--- config.mk ---
export PLATFORM = ihp-sg13g2
export DESIGN_NAME = mem_access
export DESIGN_NICKNAME = d
export VERILOG_FILES = /design/src/rtl/mem_access.sv
export SDC_FILE = /design/constraint.sdc
export NUM_CORES = 1
export LEC_CHECK = 0
export CAP_MARGIN = 20
export CORE_MARGIN = 20
export CORE_UTILIZATION = 40
export DETAILED_ROUTE_END_ITERATION = 7
export DONT_BUFFER_PORTS = 1
export HOLD_SLACK_MARGIN = 0.05
export MAX_ROUTING_LAYER = Metal4
export PLACE_DENSITY = 0.57
export SLEW_MARGIN = 10
export SYNTH_ARGS = -nofsm -noshare
export SYNTH_HDL_FRONTEND = slang
export SYNTH_SLANG_ARGS = --single-unit
--- constraint.sdc ---
create_clock -name clk -period 3.2 [get_ports clk]
set_input_delay 0.48 -clock clk [delete_from_list [all_inputs] [get_ports clk]]
set_output_delay 0.48 -clock clk [all_outputs]
set_load 0.01 [all_outputs]
--- src/rtl/mem_access.sv ---
// Memory-access stage: ALU results pass straight to writeback, loads and
// stores run one request/response transaction on the data-memory port.
module mem_access (
    input  logic        clk,
    input  logic        rstn,

    input  logic        in_valid,
    output logic        in_ready,
    input  logic        in_load,
    input  logic        in_store,
    input  logic [2:0]  in_funct3,
    input  logic [31:0] in_addr,
    input  logic [31:0] in_store_data,
    input  logic [31:0] in_result,
    input  logic        in_reg_write_enabled,
    input  logic [4:0]  in_reg_write_dest,

    output logic        mem_req_valid,
    input  logic        mem_req_ready,
    output logic        mem_req_we,
    output logic [31:0] mem_req_addr,
    output logic [31:0] mem_req_wdata,
    output logic [3:0]  mem_req_wstrb,
    input  logic        mem_resp_valid,
    input  logic [31:0] mem_resp_rdata,

    output logic        wb_valid,
    output logic        wb_reg_write_enabled,
    output logic [4:0]  wb_reg_write_dest,
    output logic [31:0] wb_data,
    output logic        wb_fault
);

    localparam int unsigned XLEN  = 32;
    localparam int unsigned REGW  = 5;
    localparam int unsigned STRBW = XLEN / 8;

    localparam logic [2:0] F3_B  = 3'b000;
    localparam logic [2:0] F3_H  = 3'b001;
    localparam logic [2:0] F3_W  = 3'b010;
    localparam logic [2:0] F3_BU = 3'b100;
    localparam logic [2:0] F3_HU = 3'b101;

    typedef enum logic [1:0] {
        IDLE = 2'd0,
        REQ  = 2'd1,
        RESP = 2'd2
    } state_t;

    state_t            state, state_d;

    logic              mem_req_valid_d;
    logic              mem_req_we_d;
    logic [XLEN-1:0]   mem_req_addr_d;
    logic [XLEN-1:0]   mem_req_wdata_d;
    logic [STRBW-1:0]  mem_req_wstrb_d;

    logic              wb_valid_d;
    logic              wb_reg_write_enabled_d;
    logic [REGW-1:0]   wb_reg_write_dest_d;
    logic [XLEN-1:0]   wb_data_d;
    logic              wb_fault_d;

    // Attributes of the in-flight memory op needed after the request phase
    logic [2:0]        lat_funct3, lat_funct3_d;
    logic [1:0]        lat_off, lat_off_d;
    logic              lat_rwe, lat_rwe_d;
    logic [REGW-1:0]   lat_dest, lat_dest_d;

    logic              accept;
    logic              acc_is_mem;
    logic              acc_f3_legal;
    logic              acc_misaligned;
    logic              acc_fault;

    // Funct3 codes that name a real memory access width
    function automatic logic f3_legal(input logic [2:0] f3);
        case (f3)
            F3_B, F3_H, F3_W, F3_BU, F3_HU: f3_legal = 1'b1;
            default:                        f3_legal = 1'b0;
        endcase
    endfunction

    // Replicate store data so the addressed lanes carry it regardless of offset
    function automatic logic [XLEN-1:0] store_wdata(input logic [2:0] f3,
                                                    input logic [XLEN-1:0] d);
        case (f3[1:0])
            2'b00:   store_wdata = {4{d[7:0]}};
            2'b01:   store_wdata = {2{d[15:0]}};
            default: store_wdata = d;
        endcase
    endfunction

    // Byte-lane strobes for the access size at the given offset
    function automatic logic [STRBW-1:0] store_wstrb(input logic [2:0] f3,
                                                     input logic [1:0] off);
        case (f3[1:0])
            2'b00:   store_wstrb = 4'b0001 << off;
            2'b01:   store_wstrb = 4'b0011 << off;
            default: store_wstrb = 4'b1111;
        endcase
    endfunction

    // Pick the addressed byte/half out of the aligned word and extend it
    function automatic logic [XLEN-1:0] load_extract(input logic [2:0] f3,
                                                     input logic [1:0] off,
                                                     input logic [XLEN-1:0] rd);
        logic [7:0]  b;
        logic [15:0] h;
        case (off)
            2'd0:    b = rd[7:0];
            2'd1:    b = rd[15:8];
            2'd2:    b = rd[23:16];
            default: b = rd[31:24];
        endcase
        h = off[1] ? rd[31:16] : rd[15:0];
        case (f3)
            F3_B:    load_extract = {{24{b[7]}}, b};
            F3_BU:   load_extract = {24'h000000, b};
            F3_H:    load_extract = {{16{h[15]}}, h};
            F3_HU:   load_extract = {16'h0000, h};
            default: load_extract = rd;
        endcase
    endfunction

    // Ready only when idle and out of reset
    assign in_ready = (state == IDLE) && rstn;
    assign accept   = in_valid && in_ready;

    // Decode of the offered instruction
    assign acc_is_mem     = in_load || in_store;
    assign acc_f3_legal   = f3_legal(in_funct3);
    assign acc_misaligned = ((in_funct3[1:0] == 2'b01) && in_addr[0]) ||
                            ((in_funct3[1:0] == 2'b10) && (in_addr[1:0] != 2'b00));
    assign acc_fault      = (in_load && in_store) || !acc_f3_legal || acc_misaligned;

    // Next-state and next-output logic
    always_comb begin
        state_d                = state;
        mem_req_valid_d        = mem_req_valid;
        mem_req_we_d           = mem_req_we;
        mem_req_addr_d         = mem_req_addr;
        mem_req_wdata_d        = mem_req_wdata;
        mem_req_wstrb_d        = mem_req_wstrb;
        wb_valid_d             = 1'b0;
        wb_reg_write_enabled_d = wb_reg_write_enabled;
        wb_reg_write_dest_d    = wb_reg_write_dest;
        wb_data_d              = wb_data;
        wb_fault_d             = wb_fault;
        lat_funct3_d           = lat_funct3;
        lat_off_d              = lat_off;
        lat_rwe_d              = lat_rwe;
        lat_dest_d             = lat_dest;

        case (state)
            IDLE: begin
                if (accept) begin
                    if (!acc_is_mem) begin
                        wb_valid_d             = 1'b1;
                        wb_fault_d             = 1'b0;
                        wb_data_d              = in_result;
                        wb_reg_write_dest_d    = in_reg_write_dest;
                        wb_reg_write_enabled_d = in_reg_write_enabled &&
                                                 (in_reg_write_dest != '0);
                    end else if (acc_fault) begin
                        wb_valid_d             = 1'b1;
                        wb_fault_d             = 1'b1;
                        wb_data_d              = '0;
                        wb_reg_write_dest_d    = in_reg_write_dest;
                        wb_reg_write_enabled_d = 1'b0;
                    end else begin
                        state_d         = REQ;
                        mem_req_valid_d = 1'b1;
                        mem_req_we_d    = in_store;
                        mem_req_addr_d  = {in_addr[XLEN-1:2], 2'b00};
                        mem_req_wdata_d = in_store ? store_wdata(in_funct3, in_store_data) : '0;
                        mem_req_wstrb_d = in_store ? store_wstrb(in_funct3, in_addr[1:0]) : '0;
                        lat_funct3_d    = in_funct3;
                        lat_off_d       = in_addr[1:0];
                        lat_rwe_d       = in_reg_write_enabled;
                        lat_dest_d      = in_reg_write_dest;
                    end
                end
            end
            REQ: begin
                if (mem_req_ready) begin
                    mem_req_valid_d = 1'b0;
                    if (mem_req_we) begin
                        state_d                = IDLE;
                        wb_valid_d             = 1'b1;
                        wb_fault_d             = 1'b0;
                        wb_reg_write_dest_d    = lat_dest;
                        wb_reg_write_enabled_d = 1'b0;
                    end else begin
                        state_d = RESP;
                    end
                end
            end
            RESP: begin
                if (mem_resp_valid) begin
                    state_d                = IDLE;
                    wb_valid_d             = 1'b1;
                    wb_fault_d             = 1'b0;
                    wb_data_d              = load_extract(lat_funct3, lat_off, mem_resp_rdata);
                    wb_reg_write_dest_d    = lat_dest;
                    wb_reg_write_enabled_d = lat_rwe && (lat_dest != '0);
                end
            end
            default: begin
                state_d = IDLE;
            end
        endcase
    end

    // State and registered outputs; reset abandons any transaction
    always_ff @(posedge clk or negedge rstn) begin
        if (!rstn) begin
            state                <= IDLE;
            mem_req_valid        <= 1'b0;
            mem_req_we           <= 1'b0;
            mem_req_addr         <= '0;
            mem_req_wdata        <= '0;
            mem_req_wstrb        <= '0;
            wb_valid             <= 1'b0;
            wb_reg_write_enabled <= 1'b0;
            wb_reg_write_dest    <= '0;
            wb_data              <= '0;
            wb_fault             <= 1'b0;
            lat_funct3           <= '0;
            lat_off              <= '0;
            lat_rwe              <= 1'b0;
            lat_dest             <= '0;
        end else begin
            state                <= state_d;
            mem_req_valid        <= mem_req_valid_d;
            mem_req_we           <= mem_req_we_d;
            mem_req_addr         <= mem_req_addr_d;
            mem_req_wdata        <= mem_req_wdata_d;
            mem_req_wstrb        <= mem_req_wstrb_d;
            wb_valid             <= wb_valid_d;
            wb_reg_write_enabled <= wb_reg_write_enabled_d;
            wb_reg_write_dest    <= wb_reg_write_dest_d;
            wb_data              <= wb_data_d;
            wb_fault             <= wb_fault_d;
            lat_funct3           <= lat_funct3_d;
            lat_off              <= lat_off_d;
            lat_rwe              <= lat_rwe_d;
            lat_dest             <= lat_dest_d;
        end
    end

endmodule

==> results of run 1 <==
cells by family (layout without fill, tap and decap cells):
kind of cell | Yosys count | count (layout) | synth area share, %
and+or+nand+nor | 172 | 172 | 12.3
AOI/OAI and AO/OA | 154 | 154 | 13.1
DFF | 121 | 121 | 50.2
muxes | 102 | 102 | 15.8
buffers and inverters | 96 | 138 | 8.36
other | 1 | 2 | 0.0615
xor gates and xnor gates | 1 | 1 | 0.123
layout by cell type, fill, tap and decap left out:
master    synthesis  layout
nor2b_1          24      24
nand4_1           2       2
nand3_1          30      30
nor4_1            4       4
and3_1            1       1
nor2b_2           1       1
nor2_1           14      14
nor3_1           11      11
inv_1            34      41
dfrbpq_1        121     121
inv_2             1       1
a21o_1            8       8
a21oi_2           2       2
nand2b_1         11      11
o21ai_1          74      74
buf_1            21      47
nand2_1          66      66
tielo             1       2
buf_8            17      33
nand3b_1          2       2
a22oi_1          26      26
nor4_2            1       1
mux2_1          101     101
xor2_1            1       1
and2_1            2       2
mux4_1            1       1
or2_1             3       3
a221oi_1         12      12
buf_16            0      16
a21oi_1          32      32
worst max-delay path: stages (launching register included):
cell	delay (ps)
dfrbpq_1	240
nand2b_1	180
buf_1	200
buf_1	170
buf_1	170
buf_1	180
buf_1	190
o21ai_1	100
mux2_1	120
area by class of cell:
cell class                      instances  area share [%]
Timing Repair Buffer                   47            2.64
Tie cell                                2           0.112
Clock buffer                           49            11.7
Inverter                               35            1.49
Clock inverter                          7           0.295
Sequential cell                       121            45.9
Multi-Input combinational cell        429            37.9
through the flow:
stage | total power, W | setup WS (ps) | hold slack, ps | util (%) | cells
detailed placement | 0.00364 | 1270 | 314 | 39.9 | 634
finish | 0.00570 | 1540 | 202 | 45.3 | 690
CTS | 0.00573 | 1560 | 193 | 45.3 | 690
global placement | 0.00362 | 1320 | 312 | 39.9 | 634
floorplan | 0.00347 | 1790 | 287 | - | 648
global route | 0.00592 | 1350 | 161 | 45.3 | 690
metal layers:
layer   wire length (um)  GRT usage (%)
Metal5                 0              -
Metal4               627          0.257
Metal3             13800           14.1
Metal2             13900           19.4
registers in the layout (all words and copies together) (netlist names), 2 cells and up:
signal / count
lat_off: 2
mem_req_addr: 30
state: 2
mem_req_wstrb: 4
wb_data: 32
lat_funct3: 3
wb_reg_write_dest: 5
lat_dest: 5
mem_req_wdata: 32
worst max path at each step:
stage	startpoint	endpoint
floorplan	in_funct3[0]	wb_fault
global placement	rstn	wb_data[28]
detailed placement	rstn	wb_data[25]
CTS	state[0]	wb_data[8]
global route	lat_off[0]	wb_data[26]
finish	state[0]	wb_data[8]
cells in the mapped netlist, types with 2 or more instances:
cell type	n
a22oi_1	26
a21oi_1	32
and2_1	2
inv_1	34
nand3_1	30
a21oi_2	2
buf_2	17
nand4_1	2
buf_1	21
nand2b_1	11
nand3b_1	2
dfrbpq_1	121
a21o_1	8
nor4_1	4
mux2_1	101
buf_8	17
o21ai_1	74
nor3_1	11
a221oi_1	12
nand2_1	66
nor2b_1	24
or2_1	3
buf_4	6
nor2_1	14
power by group:
part / total [W] / internal [W] / switching, W
combinational: 0.000650 / 0.000341 / 0.000309
clock: 0.00208 / 0.00149 / 0.000591
sequential: 0.00297 / 0.00265 / 0.000318
==> results.cfg, run 1 <==
[place]
portBuffers = 0
place.gp.congestion = 0.757
dp_hpwl_mm = 22.0
placed_cell_area_um2 = 11400

[routing]
drt-initial-drc-count = 239
drcViolationCount = 0
ant_nets = 0
wire_per_inst_um = 41.1
viasPerCell = 7.07
routed_wl_mm = 28.3
vias = 4875
dr.pass1.iters = 4

[synthesis]
ys_seq_area_share_pct = 50.2
synth.ff_latch_count = 121
yosysWarnings = 1
synth_ff_type = dfrbpq_1
ys_types = 31
yosys.area.top_type = dfrbpq_1
synth.avg_cell_area_um2 = 18.3
synth.area.top_cells = dfrbpq_1, mux2_1, o21ai_1
syn_inst = 647
yosysTopAreaCellShare_pct = 50.2
netlist_area_um2 = 11800

[global_route]
grt_pass1_wl_mm = 40.8
grt_max_degree = 124
antenna_found_initial = 0
grt-ovfl-total = 0
grt_use_total_pct = 11.5
grt_pass1_vias = 5025

[setup_path]
criticalPathCategory = reg2reg
ff2ff_path_depth = 8
cp-start-kind = register
critPathCaptureType = register
critPathMaxFanout = 8
reg2reg_slack_ps = 1540
worst_r2r_endpoint = wb_data[8]
r2r_start = state[0]
arrival_ps = 1920
crit_required_ps = 3450

[finish]
multiInputGateArea_um2 = 4890
fin_area_um2 = 12900
nNetsFinal = 829
num-fill-cells = 1662
drive_above_1_share_pct = 7.83
regArea_um2 = 5930
area_growth_pct = 9.28
num_antenna_cells = 0

[die]
fp.dieW_um = 212
tap_cells = 0
std_cell_rows = 44
core_area_um2 = 28500
initial_core_util_pct = 41.4
die_h_um = 212
dieArea_um2 = 44900
ios = 255

[timing]
drv_fanout = 1
finalCritPeriodShare_pct = 51.9
max_freq_ghz = 0.602
slew_viol_final = 0
final.setup.tns_ps = 0
hold_viol = 0
period_minus_slack_ps = 1660
rsz0062_at_grt = false
setup_viol = 0
worst_slew_pin_slew_ps = 487
slew_headroom_pct = 80.6
clock-skew-final_ps = 18.8

[clocking]
post-cts-setup-buffers = 0
cts_tree = done
insertion_delay_ps = 380
ctsResizeCount = 0
hold_buffers = 0
cts_buffer_depth = 3
cts_sinks = 121
htreeDepth = 5
clk_pin_slew_ps = 30
cts_buffers = 49
root_buffer = buf_8

[hold_path]
hold_path_depth = 2
min_to = lat_off[1]
hp-class = in2reg
worstHoldStart = in_addr[1]

[status]
status = complete, but fails checks
violations = max-fanout violations

[power]
vdd_drop_max_mv = 8.64
power.leakage_nw = 1060
powerDensity_nw_per_um2 = 441

[job]
drv_cap = 0
No activity file was read; power rests on OpenSTA's default activity.
==> run 2: changes to the inputs <==
Settings changed: ABC_AREA set to 1, PLACE_DENSITY 0.57 to 0.59.
Clock period 3.2 ns to 1.5 ns, I/O delays scaled along.
==> results.cfg, run 2 <==
[finish]
fin_area_um2 = 14900
reg_top3 = mem_req_wdata x32, wb_data x32, mem_req_addr x30
nNetsFinal = 1172
fin_cells = 1033
final_common_cell = nand2_1
drive_above_1_share_pct = 11.8
num_antenna_cells = 0
area_growth_pct = 20.1
most-common-layout-cells = nand2_1, dfrbpq_1, o21ai_1

[routing]
viasPerCell = 5.77
dr.pass1.iters = 4
ant_nets = 0
wire_per_inst_um = 30.4
drt-initial-drc-count = 226
drcViolationCount = 0
vias = 5956
routed_wl_mm = 31.4

[timing]
worst_slew_pin_slew_ps = 287
hold_viol = 7
holdWs_ps = -5.97
setup_viol = 0
slew_headroom_pct = 88.6
final.setup.tns_ps = 0
finalCritPeriodShare_pct = 88.5
fin_ws_ps = 173
max_freq_ghz = 0.754
clock-skew-final_ps = 6.82
rsz0062_at_grt = false
drv_fanout = 1
period_minus_slack_ps = 1330
slew_viol_final = 0

[setup_path]
worst_r2r_endpoint = wb_data[29]
reg2reg_slack_ps = 220
criticalPathCategory = in2reg
crit_chain = dlygate4sd3_1, inv_4, nor2_2, nand2_2, nand3_1, nor2_2, nand2_2, buf_4, buf_2, buf_1, nand2_1, nand2_1
critPathCaptureType = register
crit_required_ps = 1740
slowest_stage = dlygate4sd3_1
ff2ff_path_depth = 9
r2r_start = state[1]
critPathMaxFanout = 8
arrival_ps = 1570
critPathMaxStageDelay_ps = 420
cp-start-kind = input pin

[synthesis]
yosys.area.top_type = dfrbpq_1
synth.ff_latch_count = 121
yosysWarnings = 1
synth.avg_cell_area_um2 = 14.1
synth.most_common_cell = nand2_1
ys_seq_area_share_pct = 47.8
synth.area.top_cells = dfrbpq_1, nand2_1, o21ai_1
synthTopCellsByCount = nand2_1, dfrbpq_1, o21ai_1
syn_inst = 878
yosysTopAreaCellShare_pct = 47.8
netlist_area_um2 = 12400
ys_types = 25
synth_ff_type = dfrbpq_1

[die]
die_h_um = 216
ios = 255
tap_cells = 0
initial_core_util_pct = 41.5
core_area_um2 = 29900
fp.dieW_um = 216
std_cell_rows = 45
dieArea_um2 = 46700

[clocking]
htreeDepth = 5
cts_buffers = 49
insertion_delay_ps = 370
root_buffer = buf_8
cts_buffer_depth = 3
clk_pin_slew_ps = 20
cts_tree = done
cts_sinks = 121

[power]
vdd_drop_max_mv = 67.8
p_sw_share_pct = 23.1
p_sw_w = 0.00287
powerDensity_nw_per_um2 = 837
p_int_w = 0.00959
pwr-share-seq_pct = 51.8
p_clk_share_pct = 35.5
power.leakage_nw = 1030
comb_power_share_pct = 12.7

[place]
dp_hpwl_mm = 24.0
placed_cell_area_um2 = 12400
place.gp.congestion = 0.748
pre_cts_ws_ps = 98.9
portBuffers = 0
numPlacedInstances = 917

[global_route]
grt_use_total_pct = 12.5
grt_util_metal2_pct = 21.6
antenna_found_initial = 0
use_metal3_pct = 15.2
grt_pass1_vias = 6329
grt_pass1_wl_mm = 47.3
grt-ovfl-total = 0
grtUsagemetal4_pct = 0.0562
gr-max-usage-layer = Metal2
grt_max_degree = 120

[hold_path]
hp-class = in2async

[job]
drv_cap = 0

[status]
violations = negative hold slack, max-fanout violations
status = complete, but fails checks
run 2: how the worst max path moves through the flow:
stage,cells past startpoint,to,start,slack (ps)
after floorplan,12,mem_req_wdata[10],in_store,380
after global placement,9,wb_data[23],rstn,140
final,12,mem_req_wdata[28],in_funct3[0],170
after detailed placement,10,wb_data[17],rstn,100
after global routing,11,mem_req_addr[28],in_funct3[0],50
after CTS,12,mem_req_wdata[28],in_funct3[0],170
run 2: logic make-up after synthesis:
kind of cell	count (synthesis)	synth area share [%]
compound gates	144	10.8
xor+xnor	2	0.234
buf+inv	130	10.0
flops	121	47.8
other cells	1	0.0585
simple gates	480	31.1
run 2: cell type report:
type                            instances  area, um^2
Fill cell                            1766       15000
Sequential cell                       121        5930
Multi-Input combinational cell        626        5230
Timing Repair Buffer                  153        1760
Clock buffer                           49        1500
Inverter                               75         421
Clock inverter                          7        38.1
Tie cell                                2        14.5
run 2: per-stage QoR:
| step | util [%] | hold slack [ps] | power, W |
|---|---|---|---|
| floorplan | - | 265 | 0.00746 |
| global placement | 41.4 | 282 | 0.00795 |
| detailed placement | 41.4 | 287 | 0.00798 |
| CTS | 49.8 | 50.3 | 0.0125 |
| global route | 49.8 | 55.0 | 0.0130 |
| finish | 49.8 | -5.97 | 0.0125 |
run 2: metal layers:
metal | wire, um | part of all wire, % | up-vias
Metal2 | 16000 | 51 | 2721
Metal1 | - | - | 3163
Metal3 | 14900 | 47 | 72
Metal4 | 541 | 1.7 | 0
Metal5 | 0 | 0 | -
run 2: critical path: cells and delay by family:
kind	cells	cell delay (ps)
buf+inv	5	850
simple gates	7	490
run 2: what timing repair did:
action                     in CTS  in global routing
hold buffers                   60                  0
gates resized for setup         0                  1
setup endpoints to repair       0                  1
setup buffers                   0                  0
hold endpoints to repair       69                  0
run 2: power groups by stage:
stage | clock (W) | sequential, W | combinational (W)
after floorplan | 0 | 0.00620 | 0.00126
after global placement | 0 | 0.00652 | 0.00143
after detailed placement | 0 | 0.00650 | 0.00148
after CTS | 0.00447 | 0.00649 | 0.00157
after global routing | 0.00465 | 0.00658 | 0.00182
final | 0.00442 | 0.00645 | 0.00159
==> run 3: changes to the inputs <==
Settings changed: CORE_UTILIZATION 40 to 51, PLACE_DENSITY 0.59 to 0.72.
==> results.cfg, run 3 (same netlist as run 2, synthesis figures left out) <==
[status]
status = complete, but fails checks
violations = negative hold slack, max-fanout violations

[setup_path]
crit_path_end = mem_req_wdata[23]
reg2reg_slack_ps = 150
cp_num_cells = 12
crit_chain = dlygate4sd3_1, inv_4, nor2_2, nand2_2, nand3_1, nor2_2, nand2_2, buf_1, buf_1, buf_1, nand2_1, nand2_1
critPathMaxFanout = 8
critPathCaptureType = register
cpMostUsedCell = buf_1
crit_start = in_funct3[0]
crit_buf_inv = 5
path_delay_family = buffers and inverters
crit_required_ps = 1740
ff2ff_path_depth = 9
criticalPathCategory = in2reg
r2r_start = state[0]
slowest_stage = dlygate4sd3_1
critPathMaxStageDelay_ps = 390
worst_r2r_endpoint = mem_req_wdata[23]
arrival_ps = 1670
cp-start-kind = input pin

[hold_path]
hp-class = in2async

[global_route]
grt_max_degree = 97
grt-ovfl-total = 0
antenna_found_initial = 0
grt_pass1_vias = 6009
grt_use_total_pct = 14.4
grt_pass1_wl_mm = 45.0

[clocking]
insertion_delay_ps = 370
cts_buffer_depth = 3
cts_tree = done
post-cts-setup-buffers = 0
cts_buffers = 49
root_buffer = buf_8
htreeDepth = 5
clk_pin_slew_ps = 30
cts_sinks = 121

[power]
p_clk_share_pct = 35.5
powerDensity_nw_per_um2 = 845
power.leakage_nw = 652
comb_power_share_pct = 12.7
power_w = 0.0125
p_sw_w = 0.00291
p_int_w = 0.00957
p_sw_share_pct = 23.3
pwr-share-seq_pct = 51.8
vdd_drop_max_mv = 31.4

[timing]
hold_viol = 8
period_minus_slack_ps = 1430
final.setup.tns_ps = 0
worst_slew_pin_slew_ps = 433
clock-skew-final_ps = 5.46
rsz0062_at_grt = false
max_freq_ghz = 0.699
holdWs_ps = -7.59
slew_headroom_pct = 82.7
drv_fanout = 1
slew_viol_final = 0
setup_viol = 0
finalCritPeriodShare_pct = 95.4

[routing]
drcViolationCount = 0
wire_per_inst_um = 30.3
drt-initial-drc-count = 359
dr.pass1.iters = 4
ant_nets = 0
vias = 6093
viasPerCell = 5.97
routed_wl_mm = 30.9

[finish]
most-common-layout-cells = nand2_1, dfrbpq_1, o21ai_1
drive_above_1_share_pct = 11.9
num-fill-cells = 1201
num_antenna_cells = 0
final_common_cell = nand2_1
nNetsFinal = 1159
reg_top3 = mem_req_wdata x32, wb_data x32, mem_req_addr x30
area_growth_pct = 19.1

[die]
fp.dieW_um = 196
tap_cells = 0
std_cell_rows = 40
dieArea_um2 = 38400
initial_core_util_pct = 52.7
core_area_um2 = 23500
ios = 255
die_h_um = 196

[place]
portBuffers = 0
dp_hpwl_mm = 22.4
place.gp.congestion = 0.761

[job]
drv_cap = 0
==> run 3: layout make-up <==
class                   count  area (um^2)  area share [%]
clock buffers              49         1500            10.2
clock inverters             7         38.1           0.258
inverters                  75          421            2.85
multi-input cells         626         5230            35.4
flip-flops and latches    121         5930            40.1
tie cells                   2         14.5          0.0982
repair buffers            140         1640            11.1
==> run 3: timing repair <==
action | 4_1_cts | 5_1_grt
hold buffers | 58 | 0
gates resized for setup | 0 | 1
endpoints found under the hold margin | 76 | 0
endpoints found under the setup margin | 0 | 1
==> run 3: how the worst min path moves through the flow <==
stage | from | to | slack (ps)
5_1_grt | in_result[3] | wb_data[3] | 50
3_3_place_gp | lat_rwe | lat_rwe | 280
2_1_floorplan | lat_rwe | lat_rwe | 260
3_5_place_dp | lat_rwe | lat_rwe | 290
4_1_cts | in_store_data[3] | mem_req_wdata[19] | 50
6_report | rstn | wb_data[7] | -8
==> run 3: metrics by stage <==
stage / worst slack [ps] / utilization, % / cell area, um^2 / instances / hold WS, ps
finish: 68.8 / 62.8 / 14800 / 1020 / -7.59
global route: 6.37 / 62.8 / 14800 / 1020 / 54.1
CTS: 165 / 62.7 / 14700 / 1016 / 51.8
detailed placement: 87.7 / 52.1 / 12300 / 902 / 286
global placement: 126 / 52.1 / 12300 / 902 / 276
floorplan: 380 / - / 12400 / 879 / 265
==> run 3: per-layer routing <==
metal	track usage [%]	wire length, um	up-vias	part of all wire, %
Metal4	0.0918	745	0	2.4
Metal3	16.9	14100	120	46
Metal5	-	0	-	0
Metal1	-	-	3138	-
Metal2	25.6	16100	2835	52
==> run 3: power by group through the flow <==
stage / Clock, W / Combinational (W) / Sequential (W)
detailed placement: 0 / 0.00145 / 0.00650
finish: 0.00443 / 0.00159 / 0.00646
floorplan: 0 / 0.00126 / 0.00620
CTS: 0.00444 / 0.00155 / 0.00649
global placement: 0 / 0.00139 / 0.00651
global route: 0.00462 / 0.00178 / 0.00657
